The PDK used here is IHP SG13G2 with a modified .lib file: the timing, capacitance and power values were changed, while the .lef, .gds and wire RC files are unchanged. All results below are for the modified .lib, and differ from what the original PDK gives.

$ cat src/rtl/priority_pkg.sv
// priority_pkg
//   Shared widths and defaults for the priority-code FIFO.
//   CODE_W    : one-hot priority code width (six sources plus "none")
//   IDX_W     : width of a decoded bit position (0..6)
//   DEPTH_DEF : default FIFO depth
//   DROP_W    : width of the saturating drop counter
package priority_pkg;

  localparam int CODE_W    = 7;
  localparam int IDX_W     = 3;
  localparam int DEPTH_DEF = 4;
  localparam int DROP_W    = 8;

  typedef logic [IDX_W-1:0]  idx_t;
  typedef logic [DROP_W-1:0] drop_t;

endpackage

$ cat src/rtl/onehot_to_idx.sv
// onehot_to_idx
//   Combinational decode of a priority code into the position of its set bit.
//   Ports:
//     code      in  CODE_W  priority code
//     idx       out IDX_W   position of the (highest) set bit
//     is_onehot out 1       exactly one bit of code is set
module onehot_to_idx #(
  parameter int CODE_W = priority_pkg::CODE_W
) (
  input  logic [CODE_W-1:0]             code,
  output logic [priority_pkg::IDX_W-1:0] idx,
  output logic                          is_onehot
);
  import priority_pkg::*;

  localparam int OW = $clog2(CODE_W + 1);

  logic [OW-1:0] ones;

  always_comb begin
    idx  = '0;
    ones = '0;
    for (int i = 0; i < CODE_W; i++) begin
      if (code[i]) begin
        idx  = IDX_W'(i);
        ones = ones + OW'(1);
      end
    end
  end

  assign is_onehot = (ones == OW'(1));

endmodule

$ cat src/rtl/priority_fifo.sv
// priority_fifo
//   Queues decoded one-hot priority codes. Illegal codes are rejected and
//   latch a sticky error; legal codes that arrive while full are counted.
//   Ports:
//     clk, rst_n          clock, asynchronous active-low reset
//     code, in_valid      input priority code and its qualifier
//     in_ready            FIFO not full
//     out_idx, out_valid  head entry and its qualifier
//     out_ready           consumer takes the head this cycle
//     count               current occupancy
//     err                 sticky: a non-one-hot code was offered
//     drop_cnt            legal codes lost to a full FIFO, saturating
module priority_fifo #(
  parameter int DEPTH  = priority_pkg::DEPTH_DEF,
  parameter int CODE_W = priority_pkg::CODE_W
) (
  input  logic                            clk,
  input  logic                            rst_n,
  input  logic [CODE_W-1:0]               code,
  input  logic                            in_valid,
  output logic                            in_ready,
  output logic [priority_pkg::IDX_W-1:0]  out_idx,
  output logic                            out_valid,
  input  logic                            out_ready,
  output logic [$clog2(DEPTH):0]          count,
  output logic                            err,
  output logic [priority_pkg::DROP_W-1:0] drop_cnt
);
  import priority_pkg::*;

  localparam int PTR_W = $clog2(DEPTH);
  localparam int CNT_W = PTR_W + 1;

  idx_t             mem_q [DEPTH];
  logic [PTR_W-1:0] wr_ptr_q, wr_ptr_d;
  logic [PTR_W-1:0] rd_ptr_q, rd_ptr_d;
  logic [CNT_W-1:0] count_q, count_d;
  logic             err_q, err_d;
  drop_t            drop_q, drop_d;

  idx_t code_idx;
  logic code_onehot;
  logic full, push, pop, drop, bad;

  onehot_to_idx #(.CODE_W(CODE_W)) u_dec (
    .code      (code),
    .idx       (code_idx),
    .is_onehot (code_onehot)
  );

  assign full = (count_q == CNT_W'(DEPTH));
  assign push = in_valid && !full && code_onehot;
  assign pop  = (count_q != '0) && out_ready;
  // A full FIFO refuses legal codes even when the head is popped in the
  // same cycle, so in_ready never depends on out_ready.
  assign drop = in_valid && code_onehot && full;
  assign bad  = in_valid && !code_onehot;

  always_comb begin
    wr_ptr_d = push ? wr_ptr_q + PTR_W'(1) : wr_ptr_q;
    rd_ptr_d = pop  ? rd_ptr_q + PTR_W'(1) : rd_ptr_q;
    count_d  = count_q;
    case ({push, pop})
      2'b10:   count_d = count_q + CNT_W'(1);
      2'b01:   count_d = count_q - CNT_W'(1);
      default: count_d = count_q;
    endcase
    err_d  = err_q | bad;
    drop_d = (drop && (drop_q != '1)) ? drop_q + DROP_W'(1) : drop_q;
  end

  always_ff @(posedge clk or negedge rst_n) begin
    if (!rst_n) begin
      wr_ptr_q <= '0;
      rd_ptr_q <= '0;
      count_q  <= '0;
      err_q    <= 1'b0;
      drop_q   <= '0;
      for (int i = 0; i < DEPTH; i++) mem_q[i] <= '0;
    end else begin
      wr_ptr_q <= wr_ptr_d;
      rd_ptr_q <= rd_ptr_d;
      count_q  <= count_d;
      err_q    <= err_d;
      drop_q   <= drop_d;
      if (push) mem_q[wr_ptr_q] <= code_idx;
    end
  end

  assign in_ready  = !full;
  assign out_valid = (count_q != '0);
  assign out_idx   = mem_q[rd_ptr_q];
  assign count     = count_q;
  assign err       = err_q;
  assign drop_cnt  = drop_q;

endmodule

$ cat config.mk
export PLATFORM = ihp-sg13g2
export DESIGN_NAME = priority_fifo
export DESIGN_NICKNAME = d
export VERILOG_FILES = /design/src/rtl/priority_pkg.sv /design/src/rtl/onehot_to_idx.sv /design/src/rtl/priority_fifo.sv
export SDC_FILE = /design/constraint.sdc
export NUM_CORES = 1
export LEC_CHECK = 0
export BUFFER_PORTS_ARGS = -buffer_cell sg13g2_buf_1
export CAP_MARGIN = 30
export CORE_UTILIZATION = 59
export CTS_CLUSTER_SIZE = 5
export DETAILED_ROUTE_END_ITERATION = 8
export GPL_TIMING_DRIVEN = 0
export HOLD_SLACK_MARGIN = 0.15
export LIB_FILES = /design/modified/sg13g2_stdcell_typ_1p20V_25C.lib
export PLACE_DENSITY = 0.95
export SYNTH_ARGS = -nofsm -noshare
export SYNTH_HDL_FRONTEND = slang
export SYNTH_SLANG_ARGS = --single-unit
$ cat constraint.sdc
create_clock -name clk -period 1.6 [get_ports clk]
set_input_delay 0 -clock clk [delete_from_list [all_inputs] [get_ports clk]]
set_output_delay 0 -clock clk [all_outputs]
set_load 0.01 [all_outputs]
$ cat ihp-sg13g2_excerpts/config.mk
# Some lines of ihp-sg13g2/config.mk
# The design's config.mk overrides what is set with ?=.
export DONT_USE_CELLS += \
sg13g2_lgcp_1 \
sg13g2_sighold \
sg13g2_slgcp_1 \
sg13g2_dfrbp_2
export MIN_ROUTING_LAYER    ?= Metal2
export MAX_ROUTING_LAYER    ?= Metal5
$ cat ihp-sg13g2_excerpts/tech.lef
# Some lines of ihp-sg13g2/lef/sg13g2_tech.lef
LAYER Metal1
  TYPE ROUTING ;
  DIRECTION HORIZONTAL ;
  PITCH 0.42 ;
  WIDTH 0.16 ;
END Metal1
LAYER Metal2
  TYPE ROUTING ;
  DIRECTION VERTICAL ;
  PITCH 0.48 ;
  WIDTH 0.20 ;
END Metal2
LAYER Metal3
  TYPE ROUTING ;
  DIRECTION HORIZONTAL ;
  PITCH 0.42 ;
  WIDTH 0.20 ;
END Metal3
LAYER Metal4
  TYPE ROUTING ;
  DIRECTION VERTICAL ;
  PITCH 0.48 ;
  WIDTH 0.20 ;
END Metal4
LAYER Metal5
  TYPE ROUTING ;
  DIRECTION HORIZONTAL ;
  PITCH 0.42 ;
  WIDTH 0.20 ;
END Metal5
# Some lines of ihp-sg13g2/lef/sg13g2_stdcell.lef
SITE CoreSite
  CLASS CORE ;
  SIZE 0.48 BY 3.78 ;
END CoreSite
$ cat ihp-sg13g2_excerpts/setRC.tcl
# Some lines of ihp-sg13g2/setRC.tcl
# kohm/um and pF/um, for estimates until the routed wires are extracted.
set_layer_rc -layer Metal2 -resistance 2.53519E-03 -capacitance 1.69121E-04
set_layer_rc -layer Metal3 -resistance 1.54329E-03 -capacitance 1.82832E-04
set_layer_rc -layer Metal4 -resistance 6.31424E-04 -capacitance 1.66454E-04
set_layer_rc -layer Metal5 -resistance 6.84051E-04 -capacitance 8.57431E-05
set_wire_rc -signal -resistance 2.07259E-03 -capacitance 1.73072E-04
set_wire_rc -clock -resistance 2.48603E-03 -capacitance 1.44812E-04
$ cat ihp-sg13g2_excerpts/modified/cells.lib
/* modified .lib: these are not the original PDK's values */
/* Excerpt of the modified library that the flow read. It holds, for a selection of cell families,
   the type with the most instances after synthesis of the first run. It also covers part of the
   worst setup path after layout of the first run. Delay tables are given for some arcs of that
   path, cut to the rows and columns near its slews and loads. Where several tables fit an arc's
   edges, the slowest sets its delay; tables that set no delay on this path are left out. Further
   tables are examples, with their first few index points only. Everything else is left out. */
/* /design/modified/sg13g2_stdcell_typ_1p20V_25C.lib (modified) */
library (sg13g2_stdcell_typ_1p20V_25C) {
  delay_model : table_lookup;
  capacitive_load_unit (1,pf);
  leakage_power_unit : "1pW";
  time_unit : "1ns";
  voltage_unit : "1V";
  nom_voltage : 1.2;
  power_lut_template (POWER_7x7ds1) {
    variable_1 : input_transition_time;
    variable_2 : total_output_net_capacitance;
  }
  lu_table_template (TIMING_DELAY_7x7ds1) {
    variable_1 : input_net_transition;
    variable_2 : total_output_net_capacitance;
  }
  power_lut_template (passive_POWER_7x1ds1) {
    variable_1 : input_transition_time;
  }
  cell (sg13g2_a21oi_1) {
    area : 9.072;
    cell_leakage_power : 104.174;
    pin (Y) {
      direction : "output";
      function : "!((A1*A2)+B1)";
      timing () {
        related_pin : "A1";
        timing_sense : negative_unate;
        timing_type : combinational;
        cell_rise (TIMING_DELAY_7x7ds1) {
          index_1 ("0.0186, 0.0966, 0.174");
          index_2 ("0.001, 0.0234, 0.039");
          values ( \
            "0.0426883, 0.16262, 0.24455", \
            "0.0661095, 0.192157, 0.274473", \
            "0.0789303, 0.216991, 0.300355" \
          );
        }
      }
    }
    pin (A1) {
      direction : "input";
      capacitance : 0.0030742;
    }
    pin (A2) {
      direction : "input";
      capacitance : 0.00311048;
    }
    pin (B1) {
      direction : "input";
      capacitance : 0.00293586;
    }
  }
  cell (sg13g2_and4_1) {
    area : 14.5152;
    cell_leakage_power : 145.833;
    pin (X) {
      direction : "output";
      function : "(A*B*C*D)";
      timing () {
        related_pin : "A";
        timing_sense : positive_unate;
        timing_type : combinational;
        cell_rise (TIMING_DELAY_7x7ds1) {
          index_1 ("0.0186, 0.0966, 0.174");
          index_2 ("0.001, 0.0234, 0.039");
          values ( \
            "0.112645, 0.194683, 0.239796", \
            "0.142421, 0.225139, 0.270171", \
            "0.166741, 0.250366, 0.295698" \
          );
        }
      }
    }
    pin (A) {
      direction : "input";
      capacitance : 0.00263044;
    }
    pin (B) {
      direction : "input";
      capacitance : 0.00277033;
    }
    pin (C) {
      direction : "input";
      capacitance : 0.00276522;
    }
    pin (D) {
      direction : "input";
      capacitance : 0.00277406;
    }
  }
  cell (sg13g2_buf_1) {
    area : 7.2576;
    pin (X) {
      direction : "output";
      function : "A";
      timing () {
        related_pin : "A";
        timing_sense : positive_unate;
        timing_type : combinational;
        cell_fall (TIMING_DELAY_7x7ds1) {
          index_1 ("0.0186, 0.0966, 0.174");
          index_2 ("0.001, 0.0234, 0.039, 0.0648");
          values ( \
            "0.0353079, 0.072287, 0.0956586, 0.134113", \
            "0.0572725, 0.0952311, 0.118647, 0.157132", \
            "0.0706321, 0.109521, 0.13301, 0.171597" \
          );
        }
      }
    }
    pin (A) {
      direction : "input";
      capacitance : 0.00276134;
    }
  }
  cell (sg13g2_buf_4) {
    area : 14.5152;
    cell_leakage_power : 327.233;
    pin (X) {
      direction : "output";
      function : "A";
    }
    pin (A) {
      direction : "input";
      capacitance : 0.00451662;
    }
  }
  cell (sg13g2_dfrbpq_1) {
    area : 48.9888;
    cell_leakage_power : 939.349;
    pin (Q) {
      direction : "output";
      function : "IQ";
      timing () {
        related_pin : "CLK";
        timing_sense : non_unate;
        timing_type : rising_edge;
        cell_rise (TIMING_DELAY_7x7ds1) {
          index_1 ("0.0186, 0.0966");
          index_2 ("0.001, 0.0234");
          values ( \
            "0.157875, 0.223772", \
            "0.195822, 0.262299" \
          );
        }
      }
    }
    pin (CLK) {
      direction : "input";
      capacitance : 0.00307434;
      internal_power () {
        rise_power (passive_POWER_7x1ds1) {
          index_1 ("0.0186, 0.0966, 0.174");
          values ( \
            "0.0115991, 0.0111935, 0.0112212" \
          );
        }
      }
    }
    pin (D) {
      direction : "input";
      capacitance : 0.00157578;
    }
    pin (RESET_B) {
      direction : "input";
      capacitance : 0.00564619;
    }
    ff (IQ,IQN) {
      clear : "RESET_B'";
      clocked_on : "CLK";
      next_state : "D";
    }
  }
  cell (sg13g2_inv_1) {
    area : 5.4432;
    cell_leakage_power : 64.8933;
    pin (Y) {
      direction : "output";
      function : "!(A)";
      timing () {
        related_pin : "A";
        timing_sense : negative_unate;
        timing_type : combinational;
        cell_rise (TIMING_DELAY_7x7ds1) {
          index_1 ("0.0186, 0.0966");
          index_2 ("0.001, 0.0234");
          values ( \
            "0.0207703, 0.0857459", \
            "0.0402317, 0.128653" \
          );
        }
      }
    }
    pin (A) {
      direction : "input";
      capacitance : 0.00246601;
    }
  }
  cell (sg13g2_mux2_1) {
    area : 18.144;
    cell_leakage_power : 261.119;
    pin (X) {
      direction : "output";
      function : "(!S*A0)+(S*A1)";
      timing () {
        related_pin : "A0";
        timing_sense : positive_unate;
        timing_type : combinational;
        cell_rise (TIMING_DELAY_7x7ds1) {
          index_1 ("0.0186, 0.0966");
          index_2 ("0.001, 0.0234, 0.039");
          values ( \
            "0.0614324, 0.116346, 0.150862", \
            "0.0890472, 0.144219, 0.178811" \
          );
        }
      }
      internal_power () {
        related_pin : "S";
        rise_power (POWER_7x7ds1) {
          index_1 ("0.0186, 0.0966");
          index_2 ("0.001, 0.0234");
          values ( \
            "0.00544606, 0.00567442", \
            "0.00539126, 0.00560804" \
          );
        }
      }
    }
    pin (A0) {
      direction : "input";
      capacitance : 0.00344788;
    }
    pin (A1) {
      direction : "input";
      capacitance : 0.00357692;
    }
    pin (S) {
      direction : "input";
      capacitance : 0.00626238;
    }
  }
  cell (sg13g2_nand3_1) {
    area : 9.072;
    cell_leakage_power : 119.443;
    pin (Y) {
      direction : "output";
      function : "!(A*B*C)";
      timing () {
        related_pin : "A";
        timing_sense : negative_unate;
        timing_type : combinational;
        cell_fall (TIMING_DELAY_7x7ds1) {
          index_1 ("0.0966, 0.174");
          index_2 ("0.001, 0.0234, 0.039, 0.0648");
          values ( \
            "0.0569249, 0.178006, 0.254753, 0.381011", \
            "0.0702192, 0.20691, 0.285175, 0.411669" \
          );
        }
      }
    }
    pin (A) {
      direction : "input";
      capacitance : 0.0024478;
    }
    pin (B) {
      direction : "input";
      capacitance : 0.00255807;
    }
    pin (C) {
      direction : "input";
      capacitance : 0.00253229;
    }
  }
  cell (sg13g2_nor4_1) {
    area : 10.8864;
    cell_leakage_power : 111.733;
    pin (Y) {
      direction : "output";
      function : "!(A+B+C+D)";
      timing () {
        related_pin : "A";
        timing_sense : negative_unate;
        timing_type : combinational;
        cell_rise (TIMING_DELAY_7x7ds1) {
          index_1 ("0.0186, 0.0966");
          index_2 ("0.001, 0.0234, 0.039");
          values ( \
            "0.092696, 0.306082, 0.452776", \
            "0.112929, 0.326938, 0.474004" \
          );
        }
      }
    }
    pin (A) {
      direction : "input";
      capacitance : 0.00325556;
    }
    pin (B) {
      direction : "input";
      capacitance : 0.00327327;
    }
    pin (C) {
      direction : "input";
      capacitance : 0.00323984;
    }
    pin (D) {
      direction : "input";
      capacitance : 0.00308752;
    }
  }
  cell (sg13g2_o21ai_1) {
    area : 9.072;
    cell_leakage_power : 129.173;
    pin (Y) {
      direction : "output";
      function : "!((A1+A2)*B1)";
      timing () {
        related_pin : "A1";
        timing_sense : negative_unate;
        timing_type : combinational;
        cell_rise (TIMING_DELAY_7x7ds1) {
          index_1 ("0.0186, 0.0966, 0.174");
          index_2 ("0.001, 0.0234");
          values ( \
            "0.0534732, 0.178902", \
            "0.0762786, 0.204826", \
            "0.0911072, 0.227012" \
          );
        }
      }
    }
    pin (A1) {
      direction : "input";
      capacitance : 0.00330412;
    }
    pin (A2) {
      direction : "input";
      capacitance : 0.00327379;
    }
    pin (B1) {
      direction : "input";
      capacitance : 0.00314544;
    }
  }
  cell (sg13g2_or2_1) {
    area : 9.072;
    cell_leakage_power : 104.554;
    pin (X) {
      direction : "output";
      function : "(A+B)";
    }
    pin (A) {
      direction : "input";
      capacitance : 0.00259219;
    }
    pin (B) {
      direction : "input";
      capacitance : 0.00241198;
    }
  }
  cell (sg13g2_or3_1) {
    area : 12.7008;
    pin (X) {
      direction : "output";
      function : "(A+B+C)";
      timing () {
        related_pin : "B";
        timing_sense : positive_unate;
        timing_type : combinational;
        cell_fall (TIMING_DELAY_7x7ds1) {
          index_1 ("0.0186, 0.0966, 0.174");
          index_2 ("0.0234, 0.039");
          values ( \
            "0.180754, 0.21443", \
            "0.206059, 0.240099", \
            "0.226065, 0.260329" \
          );
        }
      }
    }
    pin (A) {
      direction : "input";
      capacitance : 0.00272394;
    }
    pin (B) {
      direction : "input";
      capacitance : 0.00265401;
    }
    pin (C) {
      direction : "input";
      capacitance : 0.00252323;
    }
  }
  cell (sg13g2_xnor2_1) {
    area : 14.5152;
    cell_leakage_power : 204.505;
    pin (Y) {
      direction : "output";
      function : "!(A^B)";
      timing () {
        related_pin : "B";
        timing_sense : positive_unate;
        timing_type : combinational;
        when : "A";
        cell_fall (TIMING_DELAY_7x7ds1) {
          index_1 ("0.0186, 0.0966");
          index_2 ("0.001, 0.0234");
          values ( \
            "0.0647459, 0.146871", \
            "0.0935622, 0.177859" \
          );
        }
      }
      internal_power () {
        related_pin : "B";
        rise_power (POWER_7x7ds1) {
          index_1 ("0.0186, 0.0966");
          index_2 ("0.001, 0.0234, 0.039");
          values ( \
            "0.00469325, 0.00467374, 0.00456727", \
            "0.00449431, 0.00458732, 0.00456472" \
          );
        }
      }
    }
    pin (A) {
      direction : "input";
      capacitance : 0.0047223;
    }
    pin (B) {
      direction : "input";
      capacitance : 0.00427418;
    }
  }
}
# results with the modified .lib
### Yosys cells after proc, flatten, opt, wreduce, memory -nomap -nowiden

Index checks and enable logic that the tools add are counted.

* add/subtract/negate cells: 11
* $lt $le $gt $ge: 3
* equality and inequality tests: 5
* mux-type cells: 20
* bitwise operators: 3
* reductions and logical operators: 12

Operators by type and width (count)
* $mux W3: 12
* $add A3 B1 Y3 const B: 6
* $bwmux W12: 1
* $add A8 B1 Y8 const B: 1
* $logic_and A1 B1 Y1: 8
* $ne A8 B8 Y1 const B: 1
* $bmux W3 S2: 1
* $demux W3 S2: 1
* $ge A3 B3 Y1 const B: 2
* $not A2 Y3: 2
* $pmux W3 S2: 1
* $add A2 B1 Y2 const B: 2
* $mux W2: 2
* $eq A3 B1 Y1 const B: 1
* $eq A3 B3 Y1 const B: 1
* $lt A3 B1 Y1 const B: 1
* $reduce_bool A3 Y1: 1
* $sub A3 B1 Y3 const B: 1
* $add A1 B1 Y2 const B: 1
* $eq A2 B1 Y1 const B: 1
* $eq A2 B2 Y1 const B: 1
* $logic_not A1 Y1: 2
* $mux W1: 2
* $reduce_bool A2 Y1: 1
* $or A1 B1 Y1: 1

* bits in registers: 28
* input bits: 11
* output and inout bits: 17
* word-level logic and storage cells: 63

### Logic depth before layout (Yosys ltp)

Gate-level depths: netlist of the first run.

* depth after elaboration: 17
* gate-level depth with buffers: 6
* mapped depth without buffers: 6

### Hierarchy

From an unflattened synthesis of the first run, not the netlist that was laid out.

* cell total of the unflattened synthesis: 143
* area total of the unflattened synthesis: 2698.0 µm²

By module, submodules not included
* priority_fifo: times used 1, cells an instance 119, area each 2473.0 µm², seq. area each 1371.7 µm²
* onehot_to_idx: times used 1, cells an instance 24, area each 224.9 µm², seq. area each 0.0 µm²

### Least setup slack after synthesis of the first run

No wires, ideal clock.

* path kind: register to register
* start point: register count_q[0], in the netlist count[0]
* end point: register mem_q[6] in the netlist's numbering
* setup time: 0.121 ns
* data arrival time: 0.862 ns
* required time: 1.479 ns
* slack: 0.617 ns
* cell stages (with the launch flop): 7
* clock period less this slack: 0.983 ns
* path through: dfrbpq_1 nor2_1 and2_1 inv_2 nand2_1 nor3_2 mux2_1

* cells in the longest elaborated chain, start to end: 4

Ends and longest elaborated chain
* start: declaration: line priority_fifo.sv:37 `logic [CNT_W-1:0] count_q, count_d;`
* start signal: assignment: line priority_fifo.sv:83 `count_q <= count_d;`
* $eq A3 B3 Y1: line priority_fifo.sv:51 `assign full = (count_q == CNT_W'(DEPTH));`
* $logic_not A1 Y1
* via in_ready: line priority_fifo.sv:21 `output logic in_ready,`
* $logic_and A1 B1 Y1 (2 in a row): line priority_fifo.sv:52 `assign push = in_valid && !full && code_onehot;`
* end signal: indexed assignment: line priority_fifo.sv:86 `if (push) mem_q[wr_ptr_q] <= code_idx;`
* end: declaration: line priority_fifo.sv:34 `idx_t mem_q [DEPTH];`

The timed path passes the listed nets, and every way through them passes these cells.
A chain may end at the register's enable or synchronous reset.

### Final worst setup path of the first run

* start point: input port code[6]
* end point: register drop_q[5], in the netlist drop_cnt[5]

* cells in the longest elaborated chain, start to end: 5

Ends and longest elaborated chain
* start: declaration: line priority_fifo.sv:19 `input logic [CODE_W-1:0] code,`
* $mux W3: line onehot_to_idx.sv:24 `if (code[i]) begin`
* $eq A3 B1 Y1: line onehot_to_idx.sv:31 `assign is_onehot = (ones == OW'(1));`
* $logic_and A1 B1 Y1 (2 in a row): line priority_fifo.sv:56 `assign drop = in_valid && code_onehot && full;`
* $logic_and A1 B1 Y1: line priority_fifo.sv:69 `drop_d = (drop && (drop_q != '1)) ? drop_q + DROP_W'(1) : drop_q;`
* end signal: assignment: line priority_fifo.sv:85 `drop_q <= drop_d;`
* end: declaration: line priority_fifo.sv:39 `drop_t drop_q, drop_d;`

No other way between the ends.

### Cells and area after synthesis of the first run, for the excerpt's cell types

Instances and area
* dfrbpq_1: count 28, area of all instances 1371.7 µm²
* mux2_1: count 13, area of all instances 235.9 µm²
* xnor2_1: count 8, area of all instances 116.1 µm²
* nand3_1: count 7, area of all instances 63.5 µm²
* inv_1: count 7, area of all instances 38.1 µm²
* nor4_1: count 6, area of all instances 65.3 µm²
* or2_1: count 4, area of all instances 36.3 µm²
* a21oi_1: count 3, area of all instances 27.2 µm²
* o21ai_1: count 3, area of all instances 27.2 µm²
* and4_1: count 2, area of all instances 29.0 µm²
* buf_4: count 1, area of all instances 14.5 µm²
* or3_1: count 1, area of all instances 12.7 µm²
* buf_1: count 1, area of all instances 7.3 µm²
* types not in the excerpt (18): count 44, area of all instances 551.5 µm²
* total: count 128, area of all instances 2596.3 µm²

### Slew, load and delay along the final worst setup path of the first run

Loads are pin plus wire capacitance. Wire resistance can move a delay away from a plain table lookup.

* path kind: input to register
* arrival at the input port: 0.0000 ns

Arcs
* dlygate4sd3_1: timing arc A -> X, edge in and out fall -> fall, input wire delay 0.0000 ns, input slew 0.0001 ns, load capacitance 0.0058 pF, arc delay 0.2447 ns
* buf_1: timing arc A -> X, edge in and out fall -> fall, input wire delay 0.0000 ns, input slew 0.0298 ns, load capacitance 0.0222 pF, arc delay 0.0734 ns
* or3_1: timing arc B -> X, edge in and out fall -> fall, input wire delay 0.0001 ns, input slew 0.0513 ns, load capacitance 0.0270 pF, arc delay 0.1991 ns
* xnor2_1: timing arc A -> Y, edge in and out fall -> rise, input wire delay 0.0001 ns, input slew 0.0919 ns, load capacitance 0.0128 pF, arc delay 0.1366 ns
* nand3_1: timing arc A -> Y, edge in and out rise -> fall, input wire delay 0.0001 ns, input slew 0.1300 ns, load capacitance 0.0254 pF, arc delay 0.1999 ns
* buf_4: timing arc A -> X, edge in and out fall -> fall, input wire delay 0.0005 ns, input slew 0.1920 ns, load capacitance 0.0133 pF, arc delay 0.0922 ns
* buf_1: timing arc A -> X, edge in and out fall -> fall, input wire delay 0.0001 ns, input slew 0.0214 ns, load capacitance 0.0416 pF, arc delay 0.1000 ns
* or4_1: timing arc A -> X, edge in and out fall -> fall, input wire delay 0.0004 ns, input slew 0.0893 ns, load capacitance 0.0116 pF, arc delay 0.2236 ns
* xnor2_1: timing arc B -> Y, edge in and out fall -> fall, input wire delay 0.0002 ns, input slew 0.0618 ns, load capacitance 0.0045 pF, arc delay 0.0936 ns

* data arrival time: 1.3649 ns
* required time: 1.6218 ns
* slack: 0.2570 ns

# results with the modified .lib
==> impl_metrics.tcl, run 1 <==
set metrics [dict create \
    status "finished clean" \
    fin_skew_ns 0.00474 \
    fmax_mhz 745 \
    end_kind "register" \
    antenna_cells 0 \
    vias_per_cell 6.60 \
    final_net_count 185 \
    n_tap_cell 0 \
    synth_fp_nets 139 \
    start_util 0.614 \
    place_congestion 0.483 \
    drt-metal2-wl_um 2750 \
    dieArea_sq_um 10300 \
    yosysWarnings 1 \
    wl_per_cell_um 27.5 \
    tns_ns 0 \
    drv_fanout 0 \
    r2r_end "mem_q[8]$_DFFE_PN0P_" \
    worstMarginPinSlew_ns 0.257 \
    design.core.area_sq_um 4230 \
    whs_endpoint "err$_DFF_PN0_" \
    metal3RoutedLength_um 1730 \
    cts-buffers-inserted 5 \
    reg2reg_from "count[0]$_DFFE_PN0P_" \
    fillCellCount 174 \
    post-route-util 0.699 \
    overflow 0 \
    grt_pass1_wl_um 7800 \
    setup_viol 0 \
    seq_area_frac_synth 0.528 \
    worstPathRequired_ns 1.62 \
    grt_antenna_before_repair 0 \
    syn_area_sq_um 2600 \
    critPathLaunch "code[6]" \
    wl_um 4720 \
    slew_headroom 0.898 \
    syn_avg_cell_area_sq_um 20.3 \
    hold_start "code[0]" \
    grt_pass1_vias 1136 \
    worstPathArrival_ns 1.36 \
    drt_iter0_markers 83 \
    finalCritPeriodShare 0.839 \
    drv_cap 0 \
    regArea_sq_um 1370 \
    cts-htree-levels 2 \
    synth-seq-cells 28 \
    first_pass_iters 4 \
    regToRegSetupSlack_ns 0.43 \
    r2r_cells 8 \
    io_buffers 27 \
    cts_root_buf "buf_2" \
    power_mw 1.71 \
    hold_viol_final 0 \
    hpwl_um 3760 \
    power_density_nw_per_um2 578 \
    track_usage 0.0681 \
    die_w_um 101 \
    grt_max_degree 9 \
    multi_input_area_sq_um 1160 \
    min_period_ns 1.34 \
    antenna_left 0 \
    cts.clk_slew.worst_paths_ns 0.05 \
    wl_metal4_um 247 \
    hp-class "primary input to register" \
    clkSinkCount 28 \
    cts_setup_buffers 0 \
    ys_types 31 \
    cp_max_fo 8 \
    cts_tree "built" \
    area_delta_synth_final_pct 13.7 \
    cts_buffer_depth 2 \
    synth_cells 128 \
    irDropWorstVdd_mv 4.82 \
    min_path_cells 4 \
    p_leak_nw 105 \
    drive_gt1_frac 0.0581 \
    dr_total_vias 1136 \
    clkLatencyLatePin_ns 0.14 \
    cp-start-kind "primary input" \
    critical_path_class "primary input to register" \
    slew_violations 0 \
    die_h_um 101 \
    io_pins 28 \
    post-route-drc-count 0 \
    rsz0062_at_grt "no" \
    num_rows 17 \
]
==> cells by family after synthesis <==
family                 after synthesis  share of synthesized area
multiplexers                        16                      0.135
XOR/XNOR                            12                     0.0671
AND/OR/NAND/NOR                     50                      0.194
flip-flops                          28                      0.528
buffers and inverters               10                     0.0259
AO/OA/AOI/OAI                       12                     0.0503
==> area by class of cell <==
| cell class | instances | share of cell area |
|---|---|---|
| inverters | 8 | 0.0154 |
| multi-input cells | 90 | 0.392 |
| repair buffers | 39 | 0.105 |
| plain buffers | 2 | 0.00738 |
| clock buffers | 5 | 0.0154 |
| flip-flops and latches | 28 | 0.465 |
==> worst max path at each step <==
stage                                   end  slack, ns
detailed placement  drop_cnt[5]$_DFFE_PN0P_       0.41
global route        drop_cnt[5]$_DFFE_PN0P_       0.19
floorplan              mem_q[6]$_DFFE_PN0P_       0.62
finish              drop_cnt[5]$_DFFE_PN0P_       0.26
CTS                 drop_cnt[5]$_DFFE_PN0P_       0.28
global placement       mem_q[2]$_DFFE_PN0P_       0.52
==> registers in the layout, indices dropped and copies added (netlist names) <==
signal    count
drop_cnt      8
rd_ptr_q      2
err           1
count         3
wr_ptr_q      2
mem_q        12
==> repair_timing <==
item	4_1_cts	5_1_grt
resized for setup	0	0
hold buffers	3	0
endpoints found under the hold margin	10	0
==> layout by cell type, fill, tap and decap left out, drive strengths merged, types with 3 or more instances in the layout <==
cell	count
buf	43
nor3	5
nor4	7
mux2	13
nor2	3
a21oi	3
inv	8
nand2	7
dlygate4sd3	3
xor2	4
or2	4
dfrbpq	28
nand3	7
mux4	3
nand2b	3
nor2b	3
o21ai	3
xnor2	8
==> worst max-delay path: stages <==
cell and delay [ns]:
dlygate4sd3_1 0.24, buf_1 0.07, or3_1 0.20, xnor2_1 0.14, nand3_1 0.20, buf_4 0.09, buf_1 0.10, or4_1 0.22
xnor2_1 0.09
==> where the power goes <==
part           internal [mW]  switching (mW)  total, mW
Clock                 0.0668           0.139      0.205
Sequential              1.12          0.0547       1.18
Combinational          0.148           0.175      0.323
==> routing by layer <==
| layer | global-route usage | vias to the layer above | part of all wire |
|---|---|---|---|
| Metal2 | 0.201 | 515 | 0.58 |
| Metal1 | - | 582 | - |
| Metal3 | 0.0871 | 39 | 0.37 |
| Metal4 | 0.00142 | 0 | 0.052 |
| Metal5 | 0 | - | 0 |
==> cells in the mapped netlist, drive strengths merged <==
cell	instances	area (sq um)
a22oi	2	21.7
nor4	7	87.1
a221oi	2	29.0
or3	1	12.7
and2	2	18.1
and4	2	29.0
buf	2	21.8
or2	4	36.3
o21ai	3	27.2
nand4	2	21.8
xnor2	8	116
mux2	13	236
a21oi	3	27.2
a21o	2	25.4
nor2	3	21.8
nor3	5	52.6
nor2b	3	27.2
and3	2	25.4
xor2	4	58.1
nand2b	3	27.2
dfrbpq	28	1370
or4	2	29.0
inv	8	45.4
nand2	7	50.8
nand3	7	63.5
mux4	3	114
==> through the flow <==
| step | std cells | cell area (sq um) | setup WS [ns] | hold slack (ns) |
|---|---|---|---|---|
| CTS | 172 | 2950 | 0.278 | 0.177 |
| finish | 172 | 2950 | 0.257 | 0.190 |
| global route | 172 | 2950 | 0.188 | 0.202 |
| floorplan | 128 | 2600 | 0.617 | 0.0980 |
| detailed placement | 164 | 2860 | 0.414 | 0.172 |
| global placement | 155 | 2790 | 0.516 | 0.168 |
Power figures use the tool's default switching activity.
==> run 2, diff against run 1 <==
--- a/config.mk
+++ b/config.mk
@@ -7,13 +7,13 @@
 export LEC_CHECK = 0
 export BUFFER_PORTS_ARGS = -buffer_cell sg13g2_buf_1
 export CAP_MARGIN = 30
-export CORE_UTILIZATION = 59
+export CORE_UTILIZATION = 55
 export CTS_CLUSTER_SIZE = 5
 export DETAILED_ROUTE_END_ITERATION = 8
 export GPL_TIMING_DRIVEN = 0
 export HOLD_SLACK_MARGIN = 0.15
 export LIB_FILES = /design/modified/sg13g2_stdcell_typ_1p20V_25C.lib
-export PLACE_DENSITY = 0.95
+export PLACE_DENSITY = 0.91
 export SYNTH_ARGS = -nofsm -noshare
 export SYNTH_HDL_FRONTEND = slang
 export SYNTH_SLANG_ARGS = --single-unit
==> constraint.sdc (replaced) <==
create_clock -name clk -period 1.4 [get_ports clk]
set_input_delay 0 -clock clk [delete_from_list [all_inputs] [get_ports clk]]
set_output_delay 0 -clock clk [all_outputs]
set_load 0.01 [all_outputs]
# results with the modified .lib
==> run 2 against run 1 <==
  * Core utilization shrank 2.1 points
  * Largest power group unchanged
  * Critical endpoint is now drop_cnt[3]$_DFFE_PN0P_
  * Global-route usage about the same
  * Total power increased by 15%
  * Final cell count up 0.58%
==> impl_metrics.tcl, run 2 (synthesis results as in run 1) <==
set metrics [dict create \
    slew_violations 0 \
    irDropWorstVdd_mv 6.80 \
    min_period_ns 1.23 \
    slew_headroom 0.907 \
    drv_fanout 0 \
    antenna_cells 0 \
    drt_iter0_markers 138 \
    dpl_cell_area_sq_um 2850 \
    post-route-drc-count 0 \
    clkSinkCount 28 \
    seq_power_share 0.684 \
    vias_per_cell 6.69 \
    end_kind "register" \
    overflow 0 \
    cp_max_fo 8 \
    internal-power_mw 1.53 \
    drv_cap 0 \
    n_tap_cell 0 \
    area_delta_synth_final_pct 14.3 \
    hold_viol_final 0 \
    layout_common_cells "buf_1, dfrbpq_1, mux2_1" \
    reg2reg_from "count[0]$_DFFE_PN0P_" \
    busiest_layer "Metal2" \
    cts-buffers-inserted 5 \
    worstPathRequired_ns 1.42 \
    worstMarginPinSlew_ns 0.232 \
    hold_start "code[0]" \
    wl_per_cell_um 27.9 \
    die_w_um 104 \
    drive_gt1_frac 0.0578 \
    die_h_um 104 \
    final_common_cell "buf_1" \
    clkLatencyLatePin_ns 0.14 \
    sw_frac_of_total 0.222 \
    start_util 0.593 \
    comb_power_share 0.189 \
    io_buffers 27 \
    cpPeakStageDelay_ns 0.24 \
    setup_viol 0 \
    crit_end "drop_cnt[3]$_DFFE_PN0P_" \
    globalRoutemetal4Util 0.00182 \
    r2r_cells 8 \
    finalCritPeriodShare 0.880 \
    status "finished clean" \
    wl_um 4830 \
    worst_path_most_repeated_cell "buf_1" \
    fin_skew_ns 0.00394 \
    grt_antenna_before_repair 0 \
    grt_pass1_vias 1182 \
    r2r_end "mem_q[8]$_DFFE_PN0P_" \
    cts_root_buf "buf_2" \
    tns_ns 0 \
    regToRegSetupSlack_ns 0.20 \
    largest_reg_flops 12 \
    final_net_count 186 \
    cts_buffer_depth 2 \
    worst_path_max_delay_cell "dlygate4sd3_1" \
    cts_tree "built" \
    metal2_usage 0.197 \
    gr-usage-metal3 0.0886 \
    place_congestion 0.489 \
    cts.clk_slew.worst_paths_ns 0.06 \
    cts-htree-levels 2 \
    p_switching_uw 437 \
    power_density_nw_per_um2 663 \
    final_area_sq_um 2970 \
    top_register "mem_q" \
    crit_chain "dlygate4sd3_1 -> buf_1 -> or3_1 -> xnor2_1 -> nand3_1 -> buf_4 -> buf_1 -> nor4_1 -> xor2_1" \
    cp-start-kind "primary input" \
    hpwl_um 3880 \
    first_pass_iters 4 \
    rsz0062_at_grt "no" \
    worstPathArrival_ns 1.25 \
    num_rows 17 \
    grt_max_degree 9 \
    io_pins 28 \
    dieArea_sq_um 10800 \
    p_leak_nw 108 \
    track_usage 0.0680 \
    critPathLaunch "code[6]" \
    pwr-share-clk 0.128 \
    hp-class "primary input to register" \
    grt_pass1_wl_um 7880 \
    dr_total_vias 1157 \
    antenna_left 0 \
    fmax_mhz 812 \
    design.core.area_sq_um 4380 \
    critical_path_class "primary input to register" \
]
==> run 2: what timing repair did <==
| action | CTS | global route |
|---|---|---|
| setup buffers | 0 | 1 |
| gates resized for setup | 0 | 0 |
| hold endpoints to repair | 14 | 0 |
| hold buffers | 4 | 0 |
| setup endpoints to repair | 0 | 2 |
==> run 2: layout make-up <==
cell class                 instances  area (sq um)
buffer                             2          21.8
timing repair buffer              40           327
sequential                        28          1370
inverter                           8          45.4
multi-input combinational         90          1160
clock buffer                       5          45.4
fill                             215          1410
==> run 2: metal layers <==
layer	wire, um	up-vias
Metal1	-	584
Metal5	0	-
Metal2	2820	517
Metal3	1720	56
Metal4	287	0
==> run 2: per-stage QoR <==
stage	hold WS, ns	util	worst slack [ns]	total power [mW]	cells
after floorplan	0.0980	-	0.417	1.59	128
after global placement	0.168	0.638	0.305	1.68	155
after detailed placement	0.170	0.651	0.155	1.73	163
after CTS	0.190	0.676	0.0582	1.97	172
after global routing	0.209	0.678	0.0633	2.05	173
final	0.199	0.678	0.168	1.97	173
==> run 2: worst min-delay path by stage <==
stage / to / cells past startpoint
floorplan: count[0]$_DFFE_PN0P_ / 0
global placement: err$_DFF_PN0_ / 2
detailed placement: err$_DFF_PN0_ / 2
CTS: err$_DFF_PN0_ / 4
global route: mem_q[5]$_DFFE_PN0P_ / 3
finish: err$_DFF_PN0_ / 4
==> run 2: power by group through the flow <==
| stage | clock network, mW | logic, mW | registers (mW) |
|---|---|---|---|
| CTS | 0.252 | 0.374 | 1.35 |
| global route | 0.286 | 0.413 | 1.35 |
| global placement | 0 | 0.303 | 1.38 |
| finish | 0.251 | 0.371 | 1.34 |
| detailed placement | 0 | 0.365 | 1.36 |
| floorplan | 0 | 0.217 | 1.37 |
==> run 2: critical path: cells and delay by family <==
kind          cells  cell delay, ns
simple gates      3            0.49
buf+inv           4            0.48
xor+xnor          2            0.27
